`src/rtl/fc1_bias_act_if.sv`:
```
// ---------------------------------------------------------------------------
// fc1_bias_act_if
//   Bundles every bus signal of the FC1 bias/activation stage:
//   - clr                 : synchronous frame restart
//   - acc_valid/ready/data: raw MAC sums from the accumulator (NUM lanes)
//   - bias_aa/cena/qa     : FC1 bias ROM port (registered read, cena low)
//   - out_valid/ready/... : activation beats to the FC2 input buffer
//
//   modport master : the fc1_bias_act stage itself
//   modport slave  : the surroundings (accumulator, ROM, FC2 buffer)
// ---------------------------------------------------------------------------
interface fc1_bias_act_if #(
    parameter int NUM    = 16,
    parameter int ADDR_W = 3,
    parameter int W_ACC  = 34,
    parameter int W_BIAS = 34,
    parameter int W_OUT  = 8
);
    logic                    clr;

    logic                    acc_valid;
    logic                    acc_ready;
    logic [NUM*W_ACC-1:0]    acc_data;

    logic [ADDR_W-1:0]       bias_aa;
    logic                    bias_cena;
    logic [NUM*W_BIAS-1:0]   bias_qa;

    logic                    out_valid;
    logic                    out_ready;
    logic [NUM*W_OUT-1:0]    out_data;
    logic [ADDR_W-1:0]       out_batch;
    logic                    out_last;

    modport master (
        input  clr,
        input  acc_valid, acc_data,
        output acc_ready,
        output bias_aa, bias_cena,
        input  bias_qa,
        output out_valid, out_data, out_batch, out_last,
        input  out_ready
    );

    modport slave (
        output clr,
        output acc_valid, acc_data,
        input  acc_ready,
        input  bias_aa, bias_cena,
        output bias_qa,
        input  out_valid, out_data, out_batch, out_last,
        output out_ready
    );
endinterface

```
`src/rtl/fc1_bias_act.sv`:
```
// ---------------------------------------------------------------------------
// fc1_bias_act
//   Post-accumulator stage of the FC1 layer. Each accepted beat carries NUM
//   raw signed MAC sums for one output batch. The stage reads that batch's
//   biases from the FC1 bias ROM, adds them, applies ReLU, rounds half up,
//   shifts right by SHIFT and saturates to W_OUT-bit unsigned activations.
//
//   Ports:
//     clk   : clock
//     rstn  : asynchronous active-low reset
//     bus   : fc1_bias_act_if.master
//             clr, acc_valid/acc_ready/acc_data (input beat),
//             bias_aa/bias_cena/bias_qa (ROM port),
//             out_valid/out_ready/out_data/out_batch/out_last (output beat)
//
//   Flow per beat: IDLE (accept + ROM read) -> BIAS (compute) -> OUT
//   (hold until out_ready) -> IDLE. One beat every 3 cycles at best.
// ---------------------------------------------------------------------------
module fc1_bias_act #(
    parameter int NUM    = 16,
    parameter int BATCH  = 4,
    parameter int ADDR_W = 3,
    parameter int W_ACC  = 34,
    parameter int W_BIAS = 34,
    parameter int W_OUT  = 8,
    parameter int SHIFT  = 16
) (
    input  logic            clk,
    input  logic            rstn,
    fc1_bias_act_if.master  bus
);

    // One extra bit over the wider operand makes the bias add overflow-free;
    // one more bit leaves room for the rounding constant.
    localparam int W_SUM = ((W_ACC > W_BIAS) ? W_ACC : W_BIAS) + 1;
    localparam int W_RND = W_SUM + 1;

    localparam logic [W_RND-1:0]  HALF       = W_RND'(1) << (SHIFT - 1);
    localparam logic [ADDR_W-1:0] LAST_BATCH = ADDR_W'(BATCH - 1);

    typedef enum logic [1:0] {
        IDLE = 2'd0,
        BIAS = 2'd1,
        OUT  = 2'd2
    } state_t;

    state_t                 state_reg, state_next;
    logic [ADDR_W-1:0]      batch_cnt_reg, batch_cnt_next;
    logic [NUM*W_ACC-1:0]   acc_reg;
    logic [NUM*W_OUT-1:0]   out_data_reg;
    logic                   out_valid_reg, out_valid_next;
    logic                   out_last_reg, out_last_next;
    logic [ADDR_W-1:0]      out_batch_reg, out_batch_next;

    logic                   acc_ready_int;
    logic                   accept;
    logic                   load_acc;
    logic                   load_out;
    logic                   bias_cena_int;
    logic [NUM*W_OUT-1:0]   lane_result;

    // Ready is gated by rstn so the stage never advertises space while the
    // reset is held, even though the state register already reads IDLE.
    assign acc_ready_int = rstn && (state_reg == IDLE);

    // clr beats a same-cycle handshake: the beat is dropped and no ROM read
    // is issued for it.
    assign accept = acc_ready_int && bus.acc_valid && !bus.clr;

    // -----------------------------------------------------------------------
    // Next-state / control
    // -----------------------------------------------------------------------
    always_comb begin
        state_next     = state_reg;
        batch_cnt_next = batch_cnt_reg;
        out_valid_next = out_valid_reg;
        out_last_next  = out_last_reg;
        out_batch_next = out_batch_reg;
        load_acc       = 1'b0;
        load_out       = 1'b0;
        bias_cena_int  = 1'b1;

        if (bus.clr) begin
            state_next     = IDLE;
            batch_cnt_next = '0;
            out_valid_next = 1'b0;
            out_last_next  = 1'b0;
        end else begin
            unique case (state_reg)
                IDLE: begin
                    if (accept) begin
                        // ROM read issued in the accept cycle so bias_qa is
                        // ready exactly when the registered sums are.
                        load_acc      = 1'b1;
                        bias_cena_int = 1'b0;
                        state_next    = BIAS;
                    end
                end
                BIAS: begin
                    load_out       = 1'b1;
                    out_valid_next = 1'b1;
                    out_batch_next = batch_cnt_reg;
                    out_last_next  = (batch_cnt_reg == LAST_BATCH);
                    state_next     = OUT;
                end
                OUT: begin
                    if (bus.out_ready) begin
                        out_valid_next = 1'b0;
                        out_last_next  = 1'b0;
                        batch_cnt_next = (batch_cnt_reg == LAST_BATCH)
                                         ? '0 : batch_cnt_reg + ADDR_W'(1);
                        state_next     = IDLE;
                    end
                end
                default: begin
                    state_next = IDLE;
                end
            endcase
        end
    end

    // -----------------------------------------------------------------------
    // State and datapath registers
    // -----------------------------------------------------------------------
    always_ff @(posedge clk or negedge rstn) begin
        if (!rstn) begin
            state_reg     <= IDLE;
            batch_cnt_reg <= '0;
            acc_reg       <= '0;
            out_data_reg  <= '0;
            out_valid_reg <= 1'b0;
            out_last_reg  <= 1'b0;
            out_batch_reg <= '0;
        end else begin
            state_reg     <= state_next;
            batch_cnt_reg <= batch_cnt_next;
            out_valid_reg <= out_valid_next;
            out_last_reg  <= out_last_next;
            out_batch_reg <= out_batch_next;
            if (load_acc) begin
                acc_reg <= bus.acc_data;
            end
            if (load_out) begin
                out_data_reg <= lane_result;
            end
        end
    end

    // -----------------------------------------------------------------------
    // Per-lane bias add, ReLU, round half up, shift, saturate
    // -----------------------------------------------------------------------
    generate
        for (genvar gi = 0; gi < NUM; gi++) begin : g_lane
            logic signed [W_ACC-1:0]  acc_lane;
            logic signed [W_BIAS-1:0] bias_lane;
            logic signed [W_SUM-1:0]  sum;
            logic [W_RND-1:0]         rnd;
            logic [W_RND-1:0]         shifted;
            logic                     sat;

            assign acc_lane  = acc_reg[gi*W_ACC +: W_ACC];
            assign bias_lane = bus.bias_qa[gi*W_BIAS +: W_BIAS];

            // Size casts of signed operands sign-extend to W_SUM.
            assign sum = W_SUM'(acc_lane) + W_SUM'(bias_lane);

            // Only meaningful when sum is non-negative; the sign bit then
            // contributes nothing, so the magnitude bits are zero-extended.
            assign rnd     = {2'b00, sum[W_SUM-2:0]} + HALF;
            assign shifted = rnd >> SHIFT;
            assign sat     = |shifted[W_RND-1:W_OUT];

            assign lane_result[gi*W_OUT +: W_OUT] =
                sum[W_SUM-1] ? '0 :
                sat          ? '1 :
                               shifted[W_OUT-1:0];
        end
    endgenerate

    // -----------------------------------------------------------------------
    // Outputs
    // -----------------------------------------------------------------------
    assign bus.acc_ready = acc_ready_int;
    assign bus.bias_aa   = batch_cnt_reg;
    assign bus.bias_cena = bias_cena_int;
    assign bus.out_valid = out_valid_reg;
    assign bus.out_data  = out_data_reg;
    assign bus.out_batch = out_batch_reg;
    assign bus.out_last  = out_last_reg;

endmodule

```
`src/flat_wrapper.sv`:
```
// flat-port wrapper written by rule: the top's interface ports become plain ports
module fc1_bias_act_flat 
#(
    parameter int NUM    = 16,
    parameter int BATCH  = 4,
    parameter int ADDR_W = 3,
    parameter int W_ACC  = 34,
    parameter int W_BIAS = 34,
    parameter int W_OUT  = 8,
    parameter int SHIFT  = 16
)
  (clk, rstn, bus_clr, bus_acc_valid, bus_acc_data, bus_acc_ready, bus_bias_aa, bus_bias_cena, bus_bias_qa, bus_out_valid, bus_out_data, bus_out_batch, bus_out_last, bus_out_ready);
  fc1_bias_act_if #(.NUM(NUM), .ADDR_W(ADDR_W), .W_ACC(W_ACC), .W_BIAS(W_BIAS), .W_OUT(W_OUT)) bus_i ();
  input  logic clk;
  input  logic rstn;
  input wire logic [$bits(bus_i.clr)-1:0] bus_clr;
  input wire logic [$bits(bus_i.acc_valid)-1:0] bus_acc_valid;
  input wire logic [$bits(bus_i.acc_data)-1:0] bus_acc_data;
  output wire logic [$bits(bus_i.acc_ready)-1:0] bus_acc_ready;
  output wire logic [$bits(bus_i.bias_aa)-1:0] bus_bias_aa;
  output wire logic [$bits(bus_i.bias_cena)-1:0] bus_bias_cena;
  input wire logic [$bits(bus_i.bias_qa)-1:0] bus_bias_qa;
  output wire logic [$bits(bus_i.out_valid)-1:0] bus_out_valid;
  output wire logic [$bits(bus_i.out_data)-1:0] bus_out_data;
  output wire logic [$bits(bus_i.out_batch)-1:0] bus_out_batch;
  output wire logic [$bits(bus_i.out_last)-1:0] bus_out_last;
  input wire logic [$bits(bus_i.out_ready)-1:0] bus_out_ready;
  assign bus_i.clr = bus_clr;
  assign bus_i.acc_valid = bus_acc_valid;
  assign bus_i.acc_data = bus_acc_data;
  assign bus_acc_ready = bus_i.acc_ready;
  assign bus_bias_aa = bus_i.bias_aa;
  assign bus_bias_cena = bus_i.bias_cena;
  assign bus_i.bias_qa = bus_bias_qa;
  assign bus_out_valid = bus_i.out_valid;
  assign bus_out_data = bus_i.out_data;
  assign bus_out_batch = bus_i.out_batch;
  assign bus_out_last = bus_i.out_last;
  assign bus_i.out_ready = bus_out_ready;
  fc1_bias_act #(.NUM(NUM), .BATCH(BATCH), .ADDR_W(ADDR_W), .W_ACC(W_ACC), .W_BIAS(W_BIAS), .W_OUT(W_OUT), .SHIFT(SHIFT)) u_core (.clk(clk), .rstn(rstn), .bus(bus_i));
endmodule
```
`config.mk`:
```
export PLATFORM = asap7
export DESIGN_NAME = fc1_bias_act_flat
export DESIGN_NICKNAME = d
export VERILOG_FILES = /design/src/rtl/fc1_bias_act_if.sv /design/src/rtl/fc1_bias_act.sv /design/src/flat_wrapper.sv
export SDC_FILE = /design/constraint.sdc
export NUM_CORES = 2
export LEC_CHECK = 0
export ABC_AREA = 0
export BUFFER_PORTS_ARGS = -buffer_cell BUFx2_ASAP7_75t_R
export CELL_PAD_IN_SITES_DETAIL_PLACEMENT = 1
export CELL_PAD_IN_SITES_GLOBAL_PLACEMENT = 1
export CORE_MARGIN = 1.2
export CORE_UTILIZATION = 42
export CORNER = TC
export CTS_BUF_LIST = BUFx8_ASAP7_75t_R BUFx16f_ASAP7_75t_R
export CTS_CLUSTER_SIZE = 8
export DETAILED_ROUTE_END_ITERATION = 8
export PLACE_DENSITY_LB_ADDON = 0.15
export RECOVER_POWER = 100
export SLEW_MARGIN = 20
export SYNTH_ARGS = -nofsm -noshare
export SYNTH_HDL_FRONTEND = slang
export SYNTH_SLANG_ARGS = --single-unit
```
`constraint.sdc`:
```
# times in ps, capacitances in fF
create_clock -name clk -period 577 [get_ports clk]
set_clock_uncertainty 10 [all_clocks]
set_input_delay 57.7 -clock clk [delete_from_list [all_inputs] [get_ports clk]]
set_output_delay 57.7 -clock clk [all_outputs]
set_load 2 [all_outputs]
```
Word-level counts from Yosys, hierarchy flattened
Index checks and enable logic that the tools add are counted.
Widths: inputs -> output; s select.
{"block": "totals", "out_inout_bits": 138, "register_bits": 682, "inputBits": 1093}
{"block": "classes", "n_reduce_logical": 28, "eq_ne": 5, "n_addsub": 33, "mux": 53, "n_bitwise": 1}
{"cell": "$add 34x16->35 const B", "n": 16}
{"cell": "$add 34x34->35", "n": 16}
{"cell": "$mux 8", "n": 32}
{"cell": "$reduce_or 12->1", "n": 16}
{"cell": "$mux 3", "n": 4}
{"cell": "$mux 1", "n": 11}
{"cell": "$reduce_and 2->1", "n": 4}
{"cell": "$mux 2", "n": 3}
{"cell": "$pmux 2 s3", "n": 1}
{"cell": "$pmux 1 s2", "n": 2}
{"cell": "$reduce_bool 2->1", "n": 2}
{"cell": "$add 3x1->3 const B", "n": 1}
{"cell": "$eq 3x2->1 const B", "n": 1}
{"cell": "$logic_and 1x1->1", "n": 3}
{"cell": "$ne 3x2->1 const B", "n": 1}
{"cell": "$ne 3x3->1 const B", "n": 1}
{"cell": "$reduce_bool 3->1", "n": 1}
{"cell": "$eq 2x1->1 const B", "n": 1}
{"cell": "$eq 2x2->1 const B", "n": 1}
{"cell": "$logic_not 2->1", "n": 1}
{"cell": "$logic_not 1->1", "n": 1}
{"cell": "$not 1->1", "n": 1}

Longest topological paths before layout
{"block": "logic_depth", "ltp_word": 7, "depth_mapped": 19, "mapped_depth_nobuf": 18}

Worst setup path after synthesis
No wires, ideal clock.
{"block": "synth_timing", "path_kind": "register to register", "from": "register u_core.acc_reg[385]", "to": "register u_core.out_data_reg[95], in the netlist u_core.bus.out_data[95]", "slack_ps": -40.9, "stages_incl_launch_ff": 19, "t_arrival_ps": 599.5, "required_time_ps": 558.7, "cell_sequence": "DFFASRHQNx1 > INVx1 > OA211x2 > AO21x1 > OA211x2 > OR2x2 > AO21x1 > AO221x1 > MAJx2 > MAJx2 > MAJx2 > AO21x1 > OAI21x1 > FAx1 > OR5x1 > OR4x1 > OR5x1 > BUFx2 > OA21x2"}
{"block": "synth_between", "elab_chain_cells": 5}
{"item": "from (decl)", "line_no": "fc1_bias_act.sv:49", "text": "logic [NUM*W_ACC-1:0] acc_reg;"}
{"item": "from (signal assigned)", "line_no": "fc1_bias_act.sv:141", "text": "acc_reg <= bus.acc_data;"}
{"item": "$add 34x34->35 (*)", "line_no": "fc1_bias_act.sv:165", "text": "assign sum = W_SUM'(acc_lane) + W_SUM'(bias_lane);"}
{"item": "$add 34x16->35", "line_no": "fc1_bias_act.sv:169", "text": "assign rnd = {2'b00, sum[W_SUM-2:0]} + HALF;"}
{"item": "$reduce_or 12->1", "line_no": "fc1_bias_act.sv:171", "text": "assign sat = |shifted[W_RND-1:W_OUT];"}
{"item": "$mux 8", "line_no": "fc1_bias_act.sv:175", "text": "sat ? '1 :"}
{"item": "$mux 8 (*)", "line_no": "fc1_bias_act.sv:174", "text": "sum[W_SUM-1] ? '0 :"}
{"item": "to (signal assigned)", "line_no": "fc1_bias_act.sv:144", "text": "out_data_reg <= lane_result;"}
{"item": "to (decl)", "line_no": "fc1_bias_act.sv:50", "text": "logic [NUM*W_OUT-1:0] out_data_reg;"}
Every way passes the cells marked *; elsewhere a longest branch is shown, timed or not.
A chain may end at the register's enable or synchronous reset.

Final worst setup path
{"block": "layout_timing", "from": "register u_core.acc_reg[385]", "to": "register u_core.out_data_reg[90], in the netlist u_core.bus.out_data[90]"}
Same word-level chain as after synthesis.

==> metrics.md <==
| Metric | Value |
|---|---|
| Outcome | finished, violations left |
| Failing checks | slew limit, setup timing |
| Worst Hold End | u_core.acc_reg[73] |
| Hold Path Stages | 4 |
| Maximum VDD drop | between 0.004 and 0.005 V |
| Synth top area cells | DFFASRHQNx1 26%, AND2x2 11%, XNOR2x2 10% |
| Clock root buffer master | BUFx16f |
| Worst-path clk slew | about 10 ps |
| Mapped Cells | a little under 8,000 |
| Startpoint types | register |
| TritonCTS Buffers | 95 |
| Worst Slack Setup Final | -57.2 ps |
| Clock latency on the worst-skew pair | approximately 100 ps |
| Leakage | just over 1 uW |
| WL final | between 30 and 40 mm |
| Hold path start | bus_acc_data[73] |
| Die Span X | between 50 and 60 um |
| DP Wirelength | 26.4 mm |
| Area growth, synth to finish | 31.2% |
| Max reg flops | roughly 540 |
| Crit share post-route | 110% |
| Yosys top cell area share | 26.3% |
| CTS tree | built |
| DR WL/cell | 2.88 um |
| Commonest non-fill, non-tap cell in the layout | BUFx2 |
| FF-to-FF path depth | 21 |
| DR vias | between 90,000 and 100k |
| R2r setup slk | -57 ps |
| Ys async rst share | between 90% and 100% |
| Crit Path Class | reg -> reg |
| IO Port Bufs | between 1,000 and 1,500 |
| Area after DPL | between 1000 and 1500 um2 |
| Mapped Area | between 900 and 1000 um2 |
| Iter 0 DRT Violations | about 1,800 |
| Final Max Tran Viols | 649 |
| Fin crit period | ~630 ps |
| Initial Util | between 40% and 50% |
| Max-slew headroom | -45.6% |
| Critical path required time | approximately 640 ps |
| Final Instance Area | 1290 um2 |
| Dominant cell type by area after synthesis | DFFASRHQNx1 |
| Worst flop-to-flop path endpoint | u_core.bus.out_data[90] |
| Ports | ~1,200 |
| Sequential share of the synthesized area | 26.3% |
| DR vias/cell | between 7 and 8 |
| Fin. Hold Viols | 0 |
| Final Setup Violations | 54 |
| ANT cells | 0 |
| Longest Clk Path Bufs | 3 |
| Critical path endpoint category | register |
| Crit Path Max Fanout | 8 |
| DRT antenna net count | 0 |
| YS warnings | 1 |
| Post-synth top flop | DFFASRHQNx1 |
| CTS sink cnt | around 700 |
| DRC Markers | 0 |
| Nets | 12,582 |
| Mapped Avg Cell Area | 0.128 um2 |
| M2 Wirelength | around 11 mm |
| Power per cell area | slightly below 7000 nW/um2 |
| Commonest non-fill, non-tap cells in the layout | 2,576 x BUFx2, 1,210 x AND2x2, 918 x AO21x1 |
| Vias in the first global route | 86,681 |
| Netlist cell types | about 50 |
| Drt pass-1 iters | 4 |
| Global route overflow | 0 |
| Routed length on M3 | between 15 and 20 mm |
| R2r startpoint | u_core.acc_reg[385] |
| #FFs+latches synth | roughly 680 |
| Placed Cells | 10,424 |
| Non-filler cells, final | between 10,000 and 15,000 |
| Unrepaired setup endpoints after global routing | yes |
| Global-route wire length before repair | slightly above 50 mm |
| Die Y | 50.8 um |
| Die Area | 2580 um2 |
| Fmax | 1.58 GHz |
| Largest net degree at the start of global routing | around 110 |
| Hold crit path type | in -> reg |
| Max-Cap Viols | 0 |
| Core Area | approximately 2300 um2 |
| Placer congestion estimate | a little over 0.6 |
| Floorplan row count | 178 |
| Worst Tran Pin Value | about 470 ps |
| M4 wire length | between 4 and 5 mm |
| Share of layout cells above drive strength 1 | ~57% |
| Critical path arrival | 696 ps |
| Overall Global Routing Usage | ~15% |
| H-Tree Depth | 3 |
[power by group]
group,switching [uW],leakage [uW],total (uW),internal [uW]
sequential,223,0.116,1820,1590
clock,686,0.0509,1830,1140
combinational,2370,0.865,5100,2730
[how the worst max path moves through the flow]
stage | start | endpoint | slack (ps) | cells after the start
finish | u_core.acc_reg[385] | u_core.bus.out_data[90] | -57 | 21
global route | u_core.acc_reg[385] | u_core.bus.out_data[89] | -72 | 17
CTS | u_core.acc_reg[385] | u_core.bus.out_data[89] | -58 | 17
detailed placement | bus_bias_qa[386] | u_core.bus.out_data[88] | -70 | 18
global placement | bus_bias_qa[386] | u_core.bus.out_data[89] | -69 | 18
floorplan | u_core.acc_reg[385] | u_core.bus.out_data[88] | -34 | 18
[per-stage QoR]
step / power [uW] / utilization (%) / hold slack, ps / TNS (ps) / setup WS [ps]
final: 8750 / 55.5 / 15.0 / -769 / -57.2
after detailed placement: 6650 / 49.7 / 53.1 / -2075 / -70.1
after global routing: 9040 / 55.5 / 12.2 / -1830 / -72.4
after CTS: 8670 / 55.4 / 0.00312 / -909 / -57.8
after global placement: 6590 / 49.7 / 52.8 / -1690 / -68.8
after floorplan: 5580 / - / 26.5 / -368 / -34.2
[critical path, cell delays in order, from the launching register on]
cell	delay, ps
DFFASRHQNx1	61
INVx1	16
BUFx3	20
BUFx3	16
BUFx3	16
BUFx3	16
BUFx3	16
BUFx3	16
BUFx3	16
BUFx3	18
AO22x1	30
AO32x1	38
NOR3x1	21
AO21x1	24
AO31x2	26
XOR2x2	32
OR5x1	60
NOR2x1	25
AND3x2	39
AND2x2	23
OR5x2	34
OA21x2	28
[layout make-up]
| class | count | area (um2) |
|---|---|---|
| well taps | 446 | 13.0 |
| clock buffers | 96 | 30.8 |
| tie cells | 682 | 29.8 |
| flip-flops and latches | 682 | 259 |
| inverters | 824 | 36.4 |
| multi-input cells | 6020 | 678 |
| repair buffers | 3166 | 240 |
| clock inverters | 7 | 1.85 |
| fillers | 17541 | 1030 |
[metal layers]
| metal | share of wire, % | global-route usage, % | up-vias |
|---|---|---|---|
| M1 | - | - | 33826 |
| M2 | 33 | 31.2 | 50495 |
| M3 | 47 | 30.7 | 5386 |
| M4 | 13 | 6.73 | 1086 |
| M5 | 6.9 | 6.47 | 16 |
| M6 | 0.015 | 0 | 4 |
| M7 | 0.079 | 0.102 | - |
[cell usage after synthesis, types with 190 or more instances]
cell type	n
AO21x1	922
NAND2x1	191
XNOR2x2	635
AND2x2	1218
DFFASRHQNx1	682
OR2x2	279
XOR2x2	190
OA21x2	237
MAJx2	225
INVx1	824
AND3x1	290
OA211x2	267
[logic make-up after synthesis]
family,after synthesis,share of synthesized area [%]
AOI/OAI and AO/OA,2354,27.7
xor gates and xnor gates,829,13.5
adders and majority gates,243,3.38
buffers and inverters,981,4.84
DFF,682,26.3
other,1,0.00445
and+or+nand+nor,2594,24.2
[repair_timing]
| action | 4_1_cts | 5_1_grt |
|---|---|---|
| pin swaps | 96 | 106 |
| hold endpoints to repair | 581 | 0 |
| hold buffers | 1307 | 0 |
| endpoints found under the setup margin | 88 | 119 |
| resized for setup | 19 | 35 |
| setup buffers | 33 | 49 |
No activity file was read; power rests on OpenSTA's default activity.
